<file path="config.mk">
export PLATFORM = ihp-sg13g2
export DESIGN_NAME = fetch_pc_unit
export DESIGN_NICKNAME = d
export VERILOG_FILES = /design/src/rtl/fetch_pc_unit.sv
export SDC_FILE = /design/constraint.sdc
export NUM_CORES = 1
export LEC_CHECK = 0
export BUFFER_PORTS_ARGS = -buffer_cell sg13g2_buf_2
export CAP_MARGIN = 20
export CELL_PAD_IN_SITES_DETAIL_PLACEMENT = 0
export CELL_PAD_IN_SITES_GLOBAL_PLACEMENT = 1
export CORE_MARGIN = 17
export CORE_UTILIZATION = 43
export DETAILED_ROUTE_END_ITERATION = 6
export HOLD_SLACK_MARGIN = 0.1
export PLACE_DENSITY = 0.94
export SLEW_MARGIN = 10
export SYNTH_ARGS = -nofsm -noshare
export SYNTH_HDL_FRONTEND = slang
export SYNTH_SLANG_ARGS = --single-unit
</file>
<file path="constraint.sdc">
create_clock -name clk -period 4.3 [get_ports clk]
set_clock_uncertainty 0.2 [all_clocks]
set_input_delay 0.645 -clock clk [delete_from_list [all_inputs] [get_ports clk]]
set_output_delay 0.645 -clock clk [all_outputs]
set_load 0.005 [all_outputs]
</file>
<file path="src/rtl/fetch_pc_unit.sv">
// Fetch-stage PC generator and instruction-memory requester.
// Holds the architectural fetch PC, issues requests that stay stable until
// acknowledged, and captures fetched words into a one-entry IF/ID register.
//
// Handshakes:
//   imem: imem_ren/imem_addr are held constant while a request is outstanding
//         (BUSY/DROP); a request completes in any cycle where imem_ren and
//         imem_ack are both high.
//   IF/ID: a transfer occurs in any cycle where if_valid and if_ready are both
//          high; if_valid never drops without a transfer or a flush.
module fetch_pc_unit #(
    parameter logic [31:0] RESET_PC = 32'h0000_0000
) (
    input  logic        clk,
    input  logic        rst,
    output logic [31:0] fetch_pc,
    input  logic [31:0] fetch_target,
    input  logic        fetch_predict,
    input  logic        mem_flush,
    output logic        imem_ren,
    output logic [31:0] imem_addr,
    input  logic        imem_ack,
    input  logic [31:0] imem_rdata,
    output logic        if_valid,
    input  logic        if_ready,
    output logic [31:0] if_inst,
    output logic [31:0] if_pc,
    output logic [31:0] if_target,
    output logic        if_predict,
    output logic [1:0]  dbg_state
);

    localparam logic [1:0] ST_IDLE = 2'd0;
    localparam logic [1:0] ST_BUSY = 2'd1;
    localparam logic [1:0] ST_DROP = 2'd2;

    logic [1:0]  state_q, state_d;
    logic [31:0] pc_q, pc_d;
    logic [31:0] redir_q, redir_d;
    logic        valid_q, valid_d;
    logic [31:0] inst_q, inst_d;
    logic [31:0] ipc_q, ipc_d;
    logic [31:0] itgt_q, itgt_d;
    logic        ipred_q, ipred_d;

    logic        slot_ok;
    logic        req;
    logic        capture;
    logic [31:0] next_pc;

    // Request generation: IDLE issues only when the output slot can take a
    // word and no flush is pending; outstanding requests are held until ack.
    always_comb begin
        slot_ok = !valid_q || if_ready;
        next_pc = fetch_predict ? fetch_target : pc_q + 32'd4;
        case (state_q)
            ST_IDLE: req = slot_ok && !mem_flush;
            ST_BUSY: req = 1'b1;
            ST_DROP: req = 1'b1;
            default: req = 1'b0;
        endcase
    end

    // Next-state, PC selection and IF/ID register update; flush dominates.
    always_comb begin
        state_d = state_q;
        pc_d    = pc_q;
        redir_d = redir_q;
        valid_d = valid_q;
        inst_d  = inst_q;
        ipc_d   = ipc_q;
        itgt_d  = itgt_q;
        ipred_d = ipred_q;
        capture = 1'b0;

        if (mem_flush) begin
            valid_d = 1'b0;
            case (state_q)
                ST_IDLE: pc_d = fetch_target;
                ST_BUSY: begin
                    if (imem_ack) begin
                        pc_d    = fetch_target;
                        state_d = ST_IDLE;
                    end else begin
                        redir_d = fetch_target;
                        state_d = ST_DROP;
                    end
                end
                ST_DROP: begin
                    redir_d = fetch_target;
                    if (imem_ack) begin
                        pc_d    = fetch_target;
                        state_d = ST_IDLE;
                    end
                end
                default: state_d = ST_IDLE;
            endcase
        end else begin
            case (state_q)
                ST_IDLE: begin
                    if (req) begin
                        if (imem_ack) capture = 1'b1;
                        else          state_d = ST_BUSY;
                    end
                end
                ST_BUSY: begin
                    if (imem_ack) begin
                        capture = 1'b1;
                        state_d = ST_IDLE;
                    end
                end
                ST_DROP: begin
                    // Stale word for the pre-flush address: discard it.
                    if (imem_ack) begin
                        pc_d    = redir_q;
                        state_d = ST_IDLE;
                    end
                end
                default: state_d = ST_IDLE;
            endcase

            if (capture) begin
                valid_d = 1'b1;
                inst_d  = imem_rdata;
                ipc_d   = pc_q;
                itgt_d  = next_pc;
                ipred_d = fetch_predict;
                pc_d    = next_pc;
            end else if (valid_q && if_ready) begin
                valid_d = 1'b0;
            end
        end
    end

    // State and datapath registers with asynchronous reset.
    always_ff @(posedge clk or posedge rst) begin
        if (rst) begin
            state_q <= ST_IDLE;
            pc_q    <= RESET_PC;
            redir_q <= 32'h0;
            valid_q <= 1'b0;
            inst_q  <= 32'h0;
            ipc_q   <= 32'h0;
            itgt_q  <= 32'h0;
            ipred_q <= 1'b0;
        end else begin
            state_q <= state_d;
            pc_q    <= pc_d;
            redir_q <= redir_d;
            valid_q <= valid_d;
            inst_q  <= inst_d;
            ipc_q   <= ipc_d;
            itgt_q  <= itgt_d;
            ipred_q <= ipred_d;
        end
    end

    // Reset gates the request combinationally so it drops immediately.
    assign imem_ren   = req && !rst;
    assign imem_addr  = pc_q;
    assign fetch_pc   = pc_q;
    assign if_valid   = valid_q;
    assign if_inst    = inst_q;
    assign if_pc      = ipc_q;
    assign if_target  = itgt_q;
    assign if_predict = ipred_q;
    assign dbg_state  = state_q;

endmodule
</file>
==> impl.org, run 1 <==
** Critical path
- The critical path ends at if_inst[7].
- The worst setup path is of the primary input to flip-flop kind.
- End of the worst register-to-register path :: if_target[17]
- Source of the critical timing path :: mem_flush
- On the worst path, the slowest cell contributes a delay of 0.36 ns.
- The worst register-to-register path has a depth of 7.
- Of all nets on the critical path, the largest fanout is 8.
- The critical path runs through a total of 8 cells.
- STA classifies the critical path startpoint as a primary input.
- STA classifies the critical path endpoint as a flip-flop.
- Counting stages on the worst path, the most repeated cell is sg13g2_buf_1.
- The kind of cell with the highest combined delay along the critical path is buffers and inverters.
- In this run the critical register-to-register path is launched from fetch_pc[4].
- Data required time at the worst endpoint :: 4.35 ns
- FF-to-FF setup slack :: 2.17 ns
- Crit-path slowest cell :: sg13g2_nor2_1
- Buffers and inverters on the worst path :: 5
- Critical path arrival :: 2.22 ns
- Cells traversed along the worst timing path :: buf_2 -> inv_2 -> o21ai_1 -> nor2_1 -> buf_1 -> buf_1 -> buf_1 -> mux2_1

** Logic synthesis
- Synthesized area per cell :: 18.8 um2
- The mapped netlist covers 14800 um2.
- Synthesized net count :: 856
- Post-synth cell types :: 39
- Post-synthesis cell count :: 786
- For this run, the number of Yosys warnings is 1.
- Fraction of the yosys area taken by sequential cells :: 0.543
- In this run, synthesis produced a sequential element count of 164.

** Power
- Share of total power in the clock network :: 0.314
- Total Power :: 0.00515 W
- Across the VDD grid, the largest voltage drop is 0.00238 V.
- In this run the power spent charging and discharging nets is 0.00105 W.
- Internal power comes to 0.00409 W.
- Switching share of power :: 0.204
- The share of total power dissipated in combinational logic is 0.162.
- Leakage power summed over all cells :: 1080 nW
- Dividing total power by cell area gives a power density of 280 nW/um2.
- Of the total power, registers draw 0.524.

** Timing
- The max-slew violation count came to 0.
- Setup repair after global routing left no endpoint under its margin.
- Period Utilization, post-route :: 0.505
- Final hold violations :: 0
- Fmax achieved :: 0.460 GHz
- In this run the tightest slew margin relative to its limit is 0.821.
- Final hold analysis gives a worst-case slack of 0.0945 ns.
- Summed over all failing endpoints, the final setup total negative slack is 0 ns.
- Slew at the pin with the worst max-slew slack :: 0.449 ns
- Setup violations remaining at the end of the flow were counted as 0.
- Final critical path time including I/O delays and setup :: 2.17 ns
- Max-fanout violation count :: 1

** Routing
- Detailed-routed wire length on Metal3 :: 17.0 mm
- Number of routed nets with antenna violations :: 0
- Overall routed net length :: 35.4 mm
- Total DRC errors in the routed layout :: 0
- Overall via count from detail_route :: 6765
- Dividing the detail-routed via count by the number of cells gives 6.22.
- Wire length per cell after detailed routing :: 32.5 um
- Detailed routing placed a total of 1.48 mm of wire on Metal4.
- After the first detailed-routing iteration, the DRC count stood at 449.
- The first detailed-routing pass ran for 5 iterations.
- Wire length on Metal2 :: 16.8 mm

** Status
- Violations in the final reports :: max-fanout violations
- The flow ran to the end, but the final reports show violations.

** CTS
- CTS tree :: done
- After clock tree synthesis, the repair step resized 0 gates.
- At the later pin of the worst-skew pair, clock insertion delay measures 0.37 ns.
- The clock passes through at most 3 buffers.
- Counting the buffers created by CTS gives 49.
- Number of sinks on the clock net :: 164
- CTS placed an instance of sg13g2_buf_8 at the clock tree root.
- After clock tree synthesis, the clock-pin slew on the worst setup and hold paths is 0.02 ns.
- H-tree depth :: 5

** GRT
- The initial antenna violation count came to 0.
- The total overflow left after global routing is 0.
- The number of global-route vias before repair came to 7080.
- Overall global routing resource usage :: 0.0971
- Maximum number of pins on one net before global-route repair :: 17
- Global-route wire length before repair :: 52.8 mm

** Floorplanning
- Starting density of the core :: 0.441
- The die is 220 um tall.
- 235 I/O pins were placed.
- The total area inside the core boundary comes to 33500 um2.
- Rows :: 48
- Horizontal extent of the die :: 220 um
- The flow inserted 0 tap cells.
- The die covers 48200 um2.

** Placed design
- The count of buffers added on input and output ports is 234.
- Routability congestion estimate from global placement :: 0.544
- Detailed placement finished with a half-perimeter wire length of 28.0 mm.

** Finish
- Most frequent standard cell in the layout excluding fill and tap cells :: sg13g2_buf_2
- Of the cells placed in the final design, the portion with a size suffix greater than 1 is 0.274.
- Layout net count :: 1156
- Area growth from synthesis to final layout :: 24.3%
- Most frequent cells in the layout :: 234 x sg13g2_buf_2, 164 x sg13g2_dfrbpq_1, 96 x sg13g2_buf_1
- 0 antenna diodes ended up in the layout.

** Flow run
- Number of max-cap violations :: 0

** Hold path
- The worst hold path belongs to the class flip-flop to flip-flop.
-- per-layer routing --
metal / part of all wire / global-route usage
Metal2: 0.48 / 0.228
Metal3: 0.48 / 0.165
Metal4: 0.042 / 0.00200
Metal5: 0.0014 / 0
-- area by class of cell --
cell class / count / area (um2)
repair buffers: 345 / 3060
clock buffers: 49 / 1500
flip-flops and latches: 164 / 8030
inverters: 29 / 160
clock inverters: 4 / 21.8
multi-input cells: 497 / 5620
fillers: 1793 / 15100
-- how the worst min path moves through the flow --
stage	startpoint	to	cells after the start
2_1_floorplan	redir_q[13]	redir_q[13]	2
3_3_place_gp	redir_q[13]	redir_q[13]	2
3_5_place_dp	redir_q[15]	redir_q[15]	2
4_1_cts	if_pc[31]	if_pc[31]	2
5_1_grt	if_pc[31]	if_pc[31]	2
6_report	if_pc[26]	if_pc[26]	2
-- cells in the mapped netlist --
cell type,number,share of area
sg13g2_nor2b_1,21,0.013
sg13g2_or2_1,4,0.0025
sg13g2_a221oi_1,17,0.017
sg13g2_xnor2_1,17,0.017
sg13g2_nand3b_1,2,0.0017
sg13g2_or3_1,4,0.0034
sg13g2_buf_1,62,0.030
sg13g2_nand2_1,61,0.030
sg13g2_a21oi_1,40,0.025
sg13g2_buf_16,1,0.0031
sg13g2_mux2_2,1,0.0013
sg13g2_xor2_1,6,0.0059
sg13g2_or4_1,1,0.00098
sg13g2_a21o_1,15,0.013
sg13g2_nand2_2,2,0.0015
sg13g2_nor4_1,3,0.0022
sg13g2_mux2_1,87,0.11
sg13g2_o21ai_1,85,0.052
sg13g2_buf_2,15,0.0092
sg13g2_and3_1,7,0.0060
sg13g2_inv_2,1,0.00049
sg13g2_nor4_2,2,0.0029
sg13g2_dfrbpq_1,164,0.54
sg13g2_a22oi_1,20,0.015
sg13g2_nand3_1,18,0.011
sg13g2_nor3_1,9,0.0055
sg13g2_a21oi_2,1,0.00098
sg13g2_buf_4,7,0.0069
sg13g2_nand2b_1,11,0.0067
sg13g2_nor2_1,32,0.016
sg13g2_or2_2,2,0.0015
sg13g2_inv_1,28,0.010
sg13g2_nand4_1,9,0.0066
sg13g2_and4_1,4,0.0039
sg13g2_nor3_2,3,0.0033
sg13g2_buf_8,11,0.018
sg13g2_and2_1,10,0.0061
sg13g2_and4_2,1,0.0011
sg13g2_nor2_2,2,0.0015
-- cell families (layout without fill, tap and decap cells) --
group | after synthesis | count (layout) | share of synthesized area
AOI/OAI and AO/OA | 178 | 178 | 0.122
xor gates and xnor gates | 23 | 23 | 0.0226
buffers and inverters | 125 | 427 | 0.0778
DFF | 164 | 164 | 0.543
muxes | 88 | 88 | 0.108
and+or+nand+nor | 208 | 208 | 0.127
-- registers in the layout (all words and copies together) (netlist names) --
signal / cells
fetch_pc: 32
dbg_state: 2
if_predict: 1
if_valid: 1
if_pc: 32
if_target: 32
if_inst: 32
redir_q: 32
-- power groups by stage --
stage	Sequential, W	Combinational (W)	Clock [W]
CTS	0.00270	0.000845	0.00163
global route	0.00273	0.000917	0.00169
detailed placement	0.00272	0.000802	0
finish	0.00270	0.000834	0.00161
global placement	0.00270	0.000787	0
floorplan	0.00268	0.000459	0
-- metrics by stage --
step	utilization	instances	setup WS, ns	area [um2]
final	0.549	1088	2.13	18400
after global routing	0.549	1088	2.02	18400
after CTS	0.549	1088	2.15	18400
after detailed placement	0.496	1020	1.75	16600
after global placement	0.496	1020	1.84	16600
after floorplan	-	786	0.457	14800
-- tightest hold or removal path, delay by kind of cell (launching register included) --
kind	cells	cell delay [ns]
flops	1	0.18
compound gates	1	0.04
simple gates	1	0.04
-- timing repair --
item | CTS | global route
hold buffers | 15 | 0
setup buffers | 0 | 0
endpoints found under the hold margin | 15 | 0
(Power assumes the default switching activity.)
==> inputs of run 2 (changes only) <==
==> constraint.sdc (replaced) <==
create_clock -name clk -period 2 [get_ports clk]
set_clock_uncertainty 0.2 [all_clocks]
set_input_delay 0.3 -clock clk [delete_from_list [all_inputs] [get_ports clk]]
set_output_delay 0.3 -clock clk [all_outputs]
set_load 0.005 [all_outputs]
==> impl.org, run 2 (synthesis gave the netlist of run 1 again) <==
** Routing
- Total DRC errors in the routed layout :: 0 (unchanged)
- Via density :: 6.09 (-2.1%)
- The number of nets with antenna violations after routing is 0 (unchanged).
- The number of search-and-repair iterations in the first detailed-routing pass came to 4 (-1).
- The violation count after the first detailed-routing iteration is 431 (-4.0%).
- Overall via count from detail_route :: 7190 (+6.3%)
- Overall routed net length :: 37.5 mm (+6.1%)
- The average detailed-routed wire length per instance was 31.8 um (-2.2%).

** Timing
- Final WS setup :: 0.124 ns (-2.00 ns)
- Total Neg Setup Slack :: 0 ns (unchanged)
- Setup repair after global routing left no endpoint under its margin.
- Total setup violations reported at the end of the flow :: 0 (unchanged)
- Final hold violations :: 0 (unchanged)
- The max-slew violation count came to 0 (unchanged).
- Slew at the pin with the worst max-slew slack :: 0.602 ns (+0.152 ns)
- The number of max-fanout violations in the final report is 1 (unchanged).
- Based on the critical path, the design can be clocked at up to 0.533 GHz.
- Worst-case headroom to the max-slew limit :: 0.760 (-0.0608)
- Post-route worst hold slack :: 0.0935 ns (-0.000963 ns)
- Final critical path time including I/O delays and setup :: 1.88 ns
- Period Utilization, post-route :: 0.938

** Critical path
- Endpoint kind of the worst setup timing path :: flip-flop
- The critical path's largest stage delay is 0.38 ns (+0.02 ns).
- The worst-path maximum fanout is 8 (unchanged).
- Critical path arrival :: 1.93 ns (-0.29 ns)
- The number of buffers and inverters on the critical path was 5 (unchanged).
- Among cell families on the critical path, the largest total delay comes from buffers and inverters.
- The setup path with the least slack is of type primary input to flip-flop.
- Element type at the critical path start :: primary input
- Crit-path slowest cell :: sg13g2_dlygate4sd3_1
- Data required time at the worst endpoint :: 2.05 ns (-2.30 ns)
- The critical path goes through dlygate4sd3_1 -> buf_2 -> or2_1 -> o21ai_1 -> nand2_1 -> buf_1 -> buf_1 -> nand2_1 -> o21ai_1 -> dlygate4sd3_1.
- FF-to-FF setup slack :: 0.14 ns (-2.03 ns)

** Floorplanning
- The die outline height was 220 um (unchanged).
- The die outline area was 48200 um2 (unchanged).
- The tapcell count is 0 (unchanged).
- The initial cell density of the core came to 0.441 (unchanged).
- Rows :: 48 (unchanged)
- The number of ports placed on the die boundary is 235 (unchanged).
- Core region area :: 33500 um2 (unchanged)
- Horizontal extent of the die :: 220 um (unchanged)

** CTS
- Clock tree synthesis selected as its root buffer the cell sg13g2_buf_8.
- The post-CTS setup repair buffer count was 0 (unchanged).
- Clk slew on worst S/H paths :: 0.03 ns (about the same)
- Clock network latency to the later pin of the worst-skew pair :: 0.38 ns (about the same)
- The total clock buffers created by CTS is 49 (unchanged).
- Number of sinks on the clock net :: 164 (unchanged)
- Maximum root-to-sink buffer count :: 3 (unchanged)
- CTS tree :: done
- H-tree depth :: 5 (unchanged)

** Finish
- The number of cells in the finished layout apart from fillers was 1181 (+8.5%).
- Proportion of layout cells with a drive suffix above 1 :: 0.270 (-0.00379)
- Antenna cell count :: 0 (unchanged)
- The top cell types in the final layout, fill and taps aside, are 251 x sg13g2_buf_2, 164 x sg13g2_dfrbpq_1, 99 x sg13g2_buf_1.
- The number of nets in the finished design came to 1249 (+8.0%).
- Area growth from synthesis to final layout :: 33.7%
- The library cell used most frequently in the layout, excluding fill and tap cells, is sg13g2_buf_2.
- Area of all placed cells without fillers :: 19800 um2 (+7.5%)

** Placed design
- The final weighted congestion in routability-driven placement came to 0.532 (-2.2%).
- The post-placement worst setup slack came to 0.153 ns (-1.60 ns).
- The count of placed standard cells including taps came to 1043 (+2.3%).
- The placement-stage cell area was 16900 um2 (+1.5%).
- The count of input and output buffers came to 234 (unchanged).
- The HPWL after detailed placement was 28.0 mm (about the same).

** Power
- The power per cell area is 567 nW/um2 (+100%).
- The register share of total power is 0.515 (-0.009).
- Share of total power in the clock network :: 0.309 (-0.005)
- The part of the total power dissipated in combinational logic was 0.175 (+0.013).
- Leakage power summed over all cells :: 1030 nW (-4.9%)
- Switching share of power :: 0.206 (+0.00222)
- The cell-internal power came to 0.00890 W (+120%).
- The worst supply voltage drop on vdd came to 0.00504 V (+110%).
- The switching power summed over all nets was 0.00232 W (+120%).

** GRT
- Maximum number of pins on one net before global-route repair :: 17 (unchanged)
- Antenna violations before repair :: 0 (unchanged)
- Global-route wire length before repair :: 56.9 mm (+7.6%)
- Overall global routing resource usage :: 0.103 (+0.00600)
- Overall overflow remaining after global route :: 0 (unchanged)
- Vias in the first global route :: 7604 (+7.4%)

** Flow run
- The number of max-capacitance violations reported is 0 (unchanged).

** Status
- The final reports fail on max-fanout violations.
- The run finished, with violations left.

** Hold path
- Min-Delay Path Class :: flip-flop to flip-flop
-- run 2: routing by layer --
| layer | wire length [um] | GRT usage | part of all wire |
|---|---|---|---|
| Metal4 | 1070 | 0.0000911 | 0.029 |
| Metal5 | 0 | 0 | 0 |
| Metal3 | 17600 | 0.171 | 0.47 |
| Metal2 | 18800 | 0.250 | 0.50 |
-- run 2: path summary, 6_finish.rpt --
| path | start | to | cells after the start |
|---|---|---|---|
| hold / removal | if_pc[26] | if_pc[26] | 2 |
| min in group asynchronous | rst | fetch_pc[4] | 3 |
| setup / recovery | imem_ack | redir_q[15] | 10 |
| max in group asynchronous | rst | if_target[6] | 6 |
| setup reg to reg | dbg_state[0] | redir_q[15] | 9 |
| hold reg to reg | if_pc[26] | if_pc[26] | 2 |
-- run 2: worst reg2reg max path, stage delays in order, from the launching register on --
cell	delay (ns)
sg13g2_dfrbpq_1	0.25
sg13g2_inv_1	0.14
sg13g2_nand2_1	0.08
sg13g2_o21ai_1	0.05
sg13g2_nand2_1	0.06
sg13g2_buf_1	0.18
sg13g2_buf_1	0.25
sg13g2_nand2_1	0.10
sg13g2_o21ai_1	0.05
sg13g2_dlygate4sd3_1	0.39
-- run 2: area by class of cell --
class / instances / area (um2)
clock buffers: 49 / 1500
flip-flops and latches: 164 / 8030
multi-input cells: 497 / 5620
inverters: 29 / 165
repair buffers: 438 / 4450
fillers: 1704 / 13700
clock inverters: 4 / 21.8
-- run 2: power groups by stage --
stage / Clock [W] / Sequential, W / Combinational (W)
finish: 0.00347 / 0.00578 / 0.00197
global route: 0.00364 / 0.00585 / 0.00214
CTS: 0.00348 / 0.00578 / 0.00196
detailed placement: 0 / 0.00581 / 0.00178
global placement: 0 / 0.00578 / 0.00174
floorplan: 0 / 0.00573 / 0.000987
-- run 2: what timing repair did --
item	4_1_cts	5_1_grt
hold buffers	85	0
resized for setup	0	0
hold endpoints to repair	139	0
-- run 2: metrics by stage --
| step | total power [W] | util |
|---|---|---|
| 2_1_floorplan | 0.00672 | - |
| 3_3_place_gp | 0.00752 | 0.503 |
| 3_5_place_dp | 0.00758 | 0.503 |
| 4_1_cts | 0.0112 | 0.590 |
| 5_1_grt | 0.0116 | 0.590 |
| 6_report | 0.0112 | 0.590 |
==> inputs of run 3 (changes only) <==
--- a/config.mk
+++ b/config.mk
@@ -7,13 +7,12 @@
 export LEC_CHECK = 0
 export BUFFER_PORTS_ARGS = -buffer_cell sg13g2_buf_2
 export CAP_MARGIN = 20
-export CELL_PAD_IN_SITES_DETAIL_PLACEMENT = 0
-export CELL_PAD_IN_SITES_GLOBAL_PLACEMENT = 1
+export CORE_ASPECT_RATIO = 1.2
 export CORE_MARGIN = 17
-export CORE_UTILIZATION = 43
+export CORE_UTILIZATION = 54
 export DETAILED_ROUTE_END_ITERATION = 6
 export HOLD_SLACK_MARGIN = 0.1
-export PLACE_DENSITY = 0.94
+export PLACE_DENSITY = 0.95
 export SLEW_MARGIN = 10
 export SYNTH_ARGS = -nofsm -noshare
 export SYNTH_HDL_FRONTEND = slang
==> impl.org, run 3 (synthesis gave the netlist of run 1 again) <==
** Placed design
- The count of input and output buffers was 234 (unchanged).
- The final weighted congestion in routability-driven placement is 0.530 (-0.54%).
- The count of placed standard cells including taps came to 1045 (+0.19%).
- Estimated wirelength of the detail-placed design :: 28.5 mm (+1.6%)

** Power
- The cell-internal power was 0.00891 W (about the same).
- Switching share of power :: 0.216 (+0.00977)
- The switching power summed over all nets is 0.00246 W (+6.1%).
- The leakage power is 640 nW (-38%).
- The part of the total power dissipated in combinational logic was 0.180 (+0.005).
- The power per cell area is 573 nW/um2 (+1.0%).
- The register share of total power is 0.512 (-0.003).
- Peak ir drop on the vdd network :: 0.00712 V (+41%)
- Share of total power in the clock network :: 0.309 (about the same)

** Floorplanning
- The die outline height is 215 um (-1.9%).
- Core region area :: 26800 um2 (-20%)
- Horizontal extent of the die :: 185 um (-16%)
- The number of ports placed on the die boundary came to 235 (unchanged).
- Starting density of the core :: 0.553 (+0.111)
- Die outline area :: 39900 um2 (-17%)
- Tap Count :: 0 (unchanged)
- The number of cell rows was 47 (-2.1%).

** Hold path
- In this run the most critical hold path is launched from redir_q[21].
- For hold timing, the worst endpoint is redir_q[21].
- Min-Delay Path Class :: flip-flop to flip-flop
- The hold-critical path depth is 2 (unchanged).

** CTS
- The total clock buffers created by CTS was 49 (unchanged).
- The number of levels in the clock H-tree was 5 (unchanged).
- Clk slew on worst S/H paths :: 0.02 ns (about the same)
- In this run the clock root is driven by a sg13g2_buf_8.
- CTS tree :: done
- The insertion delay of the later-clocked pin in the worst-skew pair was 0.37 ns (about the same).
- The number of clock sinks seen by CTS is 164 (unchanged).
- Maximum root-to-sink buffer count :: 3 (unchanged)
- The post-CTS setup repair buffer count came to 0 (unchanged).

** Critical path
- The startpoint identified for the worst register-to-register timing path is dbg_state[1].
- Maximum net fanout on the critical path :: 8 (unchanged)
- The length in cells of the worst reg-to-reg path is 8 (-1).
- The critical path required time came to 2.04 ns (about the same).
- Setup CP Type :: primary input to flip-flop
- The data arrival time of the worst path is 1.99 ns (+0.06 ns).
- FF-to-FF setup slack :: 0.09 ns (-0.05 ns)
- STA classifies the critical path endpoint as a flip-flop.
- Source of the critical timing path :: imem_ack
- The endpoint identified for the worst register-to-register timing path is redir_q[15].
- Element type at the critical path start :: primary input

** GRT
- Overall overflow remaining after global route :: 0 (unchanged)
- Vias in the first global route :: 7719 (+1.5%)
- Maximum number of pins on one net before global-route repair :: 17 (unchanged)
- The global-route usage over all layers came to 0.138 (+0.0347).
- Antenna violations before repair :: 0 (unchanged)
- Global-route wire length before repair :: 61.2 mm (+7.7%)

** Finish
- Leaving out fill and tap cells, the most frequent cells in the layout are 248 x sg13g2_buf_2, 164 x sg13g2_dfrbpq_1, 104 x sg13g2_buf_1.
- Proportion of layout cells with a drive suffix above 1 :: 0.268 (-0.00260)
- Most frequent standard cell in the layout excluding fill and tap cells :: sg13g2_buf_2
- FILL cells :: 990 (-42%)
- Area used by sequential logic in the layout :: 8030 um2 (unchanged)
- Area of combinational cells with multiple inputs :: 5620 um2 (about the same)
- Area growth from synthesis to final layout :: 34.0%
- Antenna cell count :: 0 (unchanged)
- Layout net count :: 1253 (+0.32%)
- Number of standard cells in the layout, taps in and fillers out :: 1185 (+0.34%)

** Timing
- Total count of max-transition violations in the final report :: 0 (unchanged)
- The final-report hold violation count was 0 (unchanged).
- Fmax achieved :: 0.513 GHz (-3.8%)
- Total setup violations reported at the end of the flow :: 0 (unchanged)
- Total Neg Setup Slack :: 0 ns (unchanged)
- Setup repair after global routing left no endpoint under its margin.
- The number of max-fanout violations in the final report was 1 (unchanged).
- Worst-case headroom to the max-slew limit :: 0.821 (+0.0606)
- The post-route fraction of the period consumed by the critical path came to 0.975 (+0.0370).
- The clock period minus worst slack came to 1.95 ns (+0.0740 ns).
- The slew at the pin with the worst max-slew slack came to 0.450 ns (-0.152 ns).

** Routing
- Wire length per cell after detailed routing :: 35.3 um (+11%)
- The number of search-and-repair iterations in the first detailed-routing pass was 5 (+1).
- Via density :: 6.71 (+10%)
- Overall routed net length :: 41.9 mm (+12%)
- The remaining design rule violation count is 0 (unchanged).
- Overall via count from detail_route :: 7955 (+11%)
- Number of routed nets with antenna violations :: 0 (unchanged)
- The violation count after the first detailed-routing iteration is 733 (+70%).

** Status
- The final reports fail on max-fanout violations.
- The flow ran to the end, but the final reports show violations.

** Flow run
- Number of max-cap violations :: 0 (unchanged)
==> run 3: cell types whose count changed in the layout (fill, tap and decap cells not counted), sizes merged <==
| cell | delta |
|---|---|
| buf | +2 |
| dlygate4sd3 | +2 |
==> run 3: layout make-up <==
class / count / share of cell area
sequential: 164 / 0.405
inverter: 29 / 0.00833
clock inverter: 4 / 0.00110
multi-input combinational: 497 / 0.283
timing repair buffer: 442 / 0.226
clock buffer: 49 / 0.0758
==> run 3: per-layer routing <==
| layer | global-route usage | vias up | wire length [um] |
|---|---|---|---|
| Metal1 | - | 3648 | - |
| Metal2 | 0.366 | 3798 | 21200 |
| Metal3 | 0.191 | 507 | 16900 |
| Metal4 | 0.0161 | 2 | 3770 |
| Metal5 | 0 | - | 2 |
==> run 3: worst max-delay path by stage <==
stage	end	slack, ns	depth (start not counted)
2_1_floorplan	fetch_pc[14]	0.39	9
3_3_place_gp	fetch_pc[30]	0.26	6
3_5_place_dp	fetch_pc[20]	0.20	7
4_1_cts	redir_q[13]	0.06	9
5_1_grt	fetch_pc[20]	0.02	7
6_report	redir_q[15]	0.05	9
==> run 3: power groups by stage <==
stage	combinational [W]	sequential, W	clock, W
2_1_floorplan	0.000987	0.00573	0
3_3_place_gp	0.00173	0.00578	0
3_5_place_dp	0.00179	0.00581	0
4_1_cts	0.00200	0.00579	0.00347
5_1_grt	0.00219	0.00587	0.00364
6_report	0.00204	0.00582	0.00351
==> run 3: what timing repair did <==
action | 4_1_cts | 5_1_grt
hold buffers | 87 | 0
resized for setup | 0 | 1
endpoints found under the setup margin | 0 | 2
endpoints found under the hold margin | 139 | 0
==> run 3: through the flow <==
step / utilization / hold slack, ns / total power (W) / setup WS [ns] / area, um2
6_report: 0.741 / 0.0974 / 0.0114 / 0.0497 / 19800
5_1_grt: 0.741 / 0.115 / 0.0117 / 0.0210 / 19800
4_1_cts: 0.740 / 0.103 / 0.0113 / 0.0598 / 19800
3_5_place_dp: 0.630 / 0.0762 / 0.00760 / 0.202 / 16900
3_3_place_gp: 0.630 / 0.0713 / 0.00751 / 0.259 / 16900
2_1_floorplan: - / 0.0605 / 0.00672 / 0.388 / 14800
==> run 3: critical path, stage by stage <==
cell and delay [ns]:
sg13g2_dlygate4sd3_1 0.38, sg13g2_buf_2 0.10, sg13g2_or2_1 0.12, sg13g2_o21ai_1 0.11, sg13g2_nand2_2 0.15, sg13g2_buf_2 0.18, sg13g2_buf_1 0.16, sg13g2_o21ai_1 0.11
sg13g2_dlygate4sd3_1 0.39
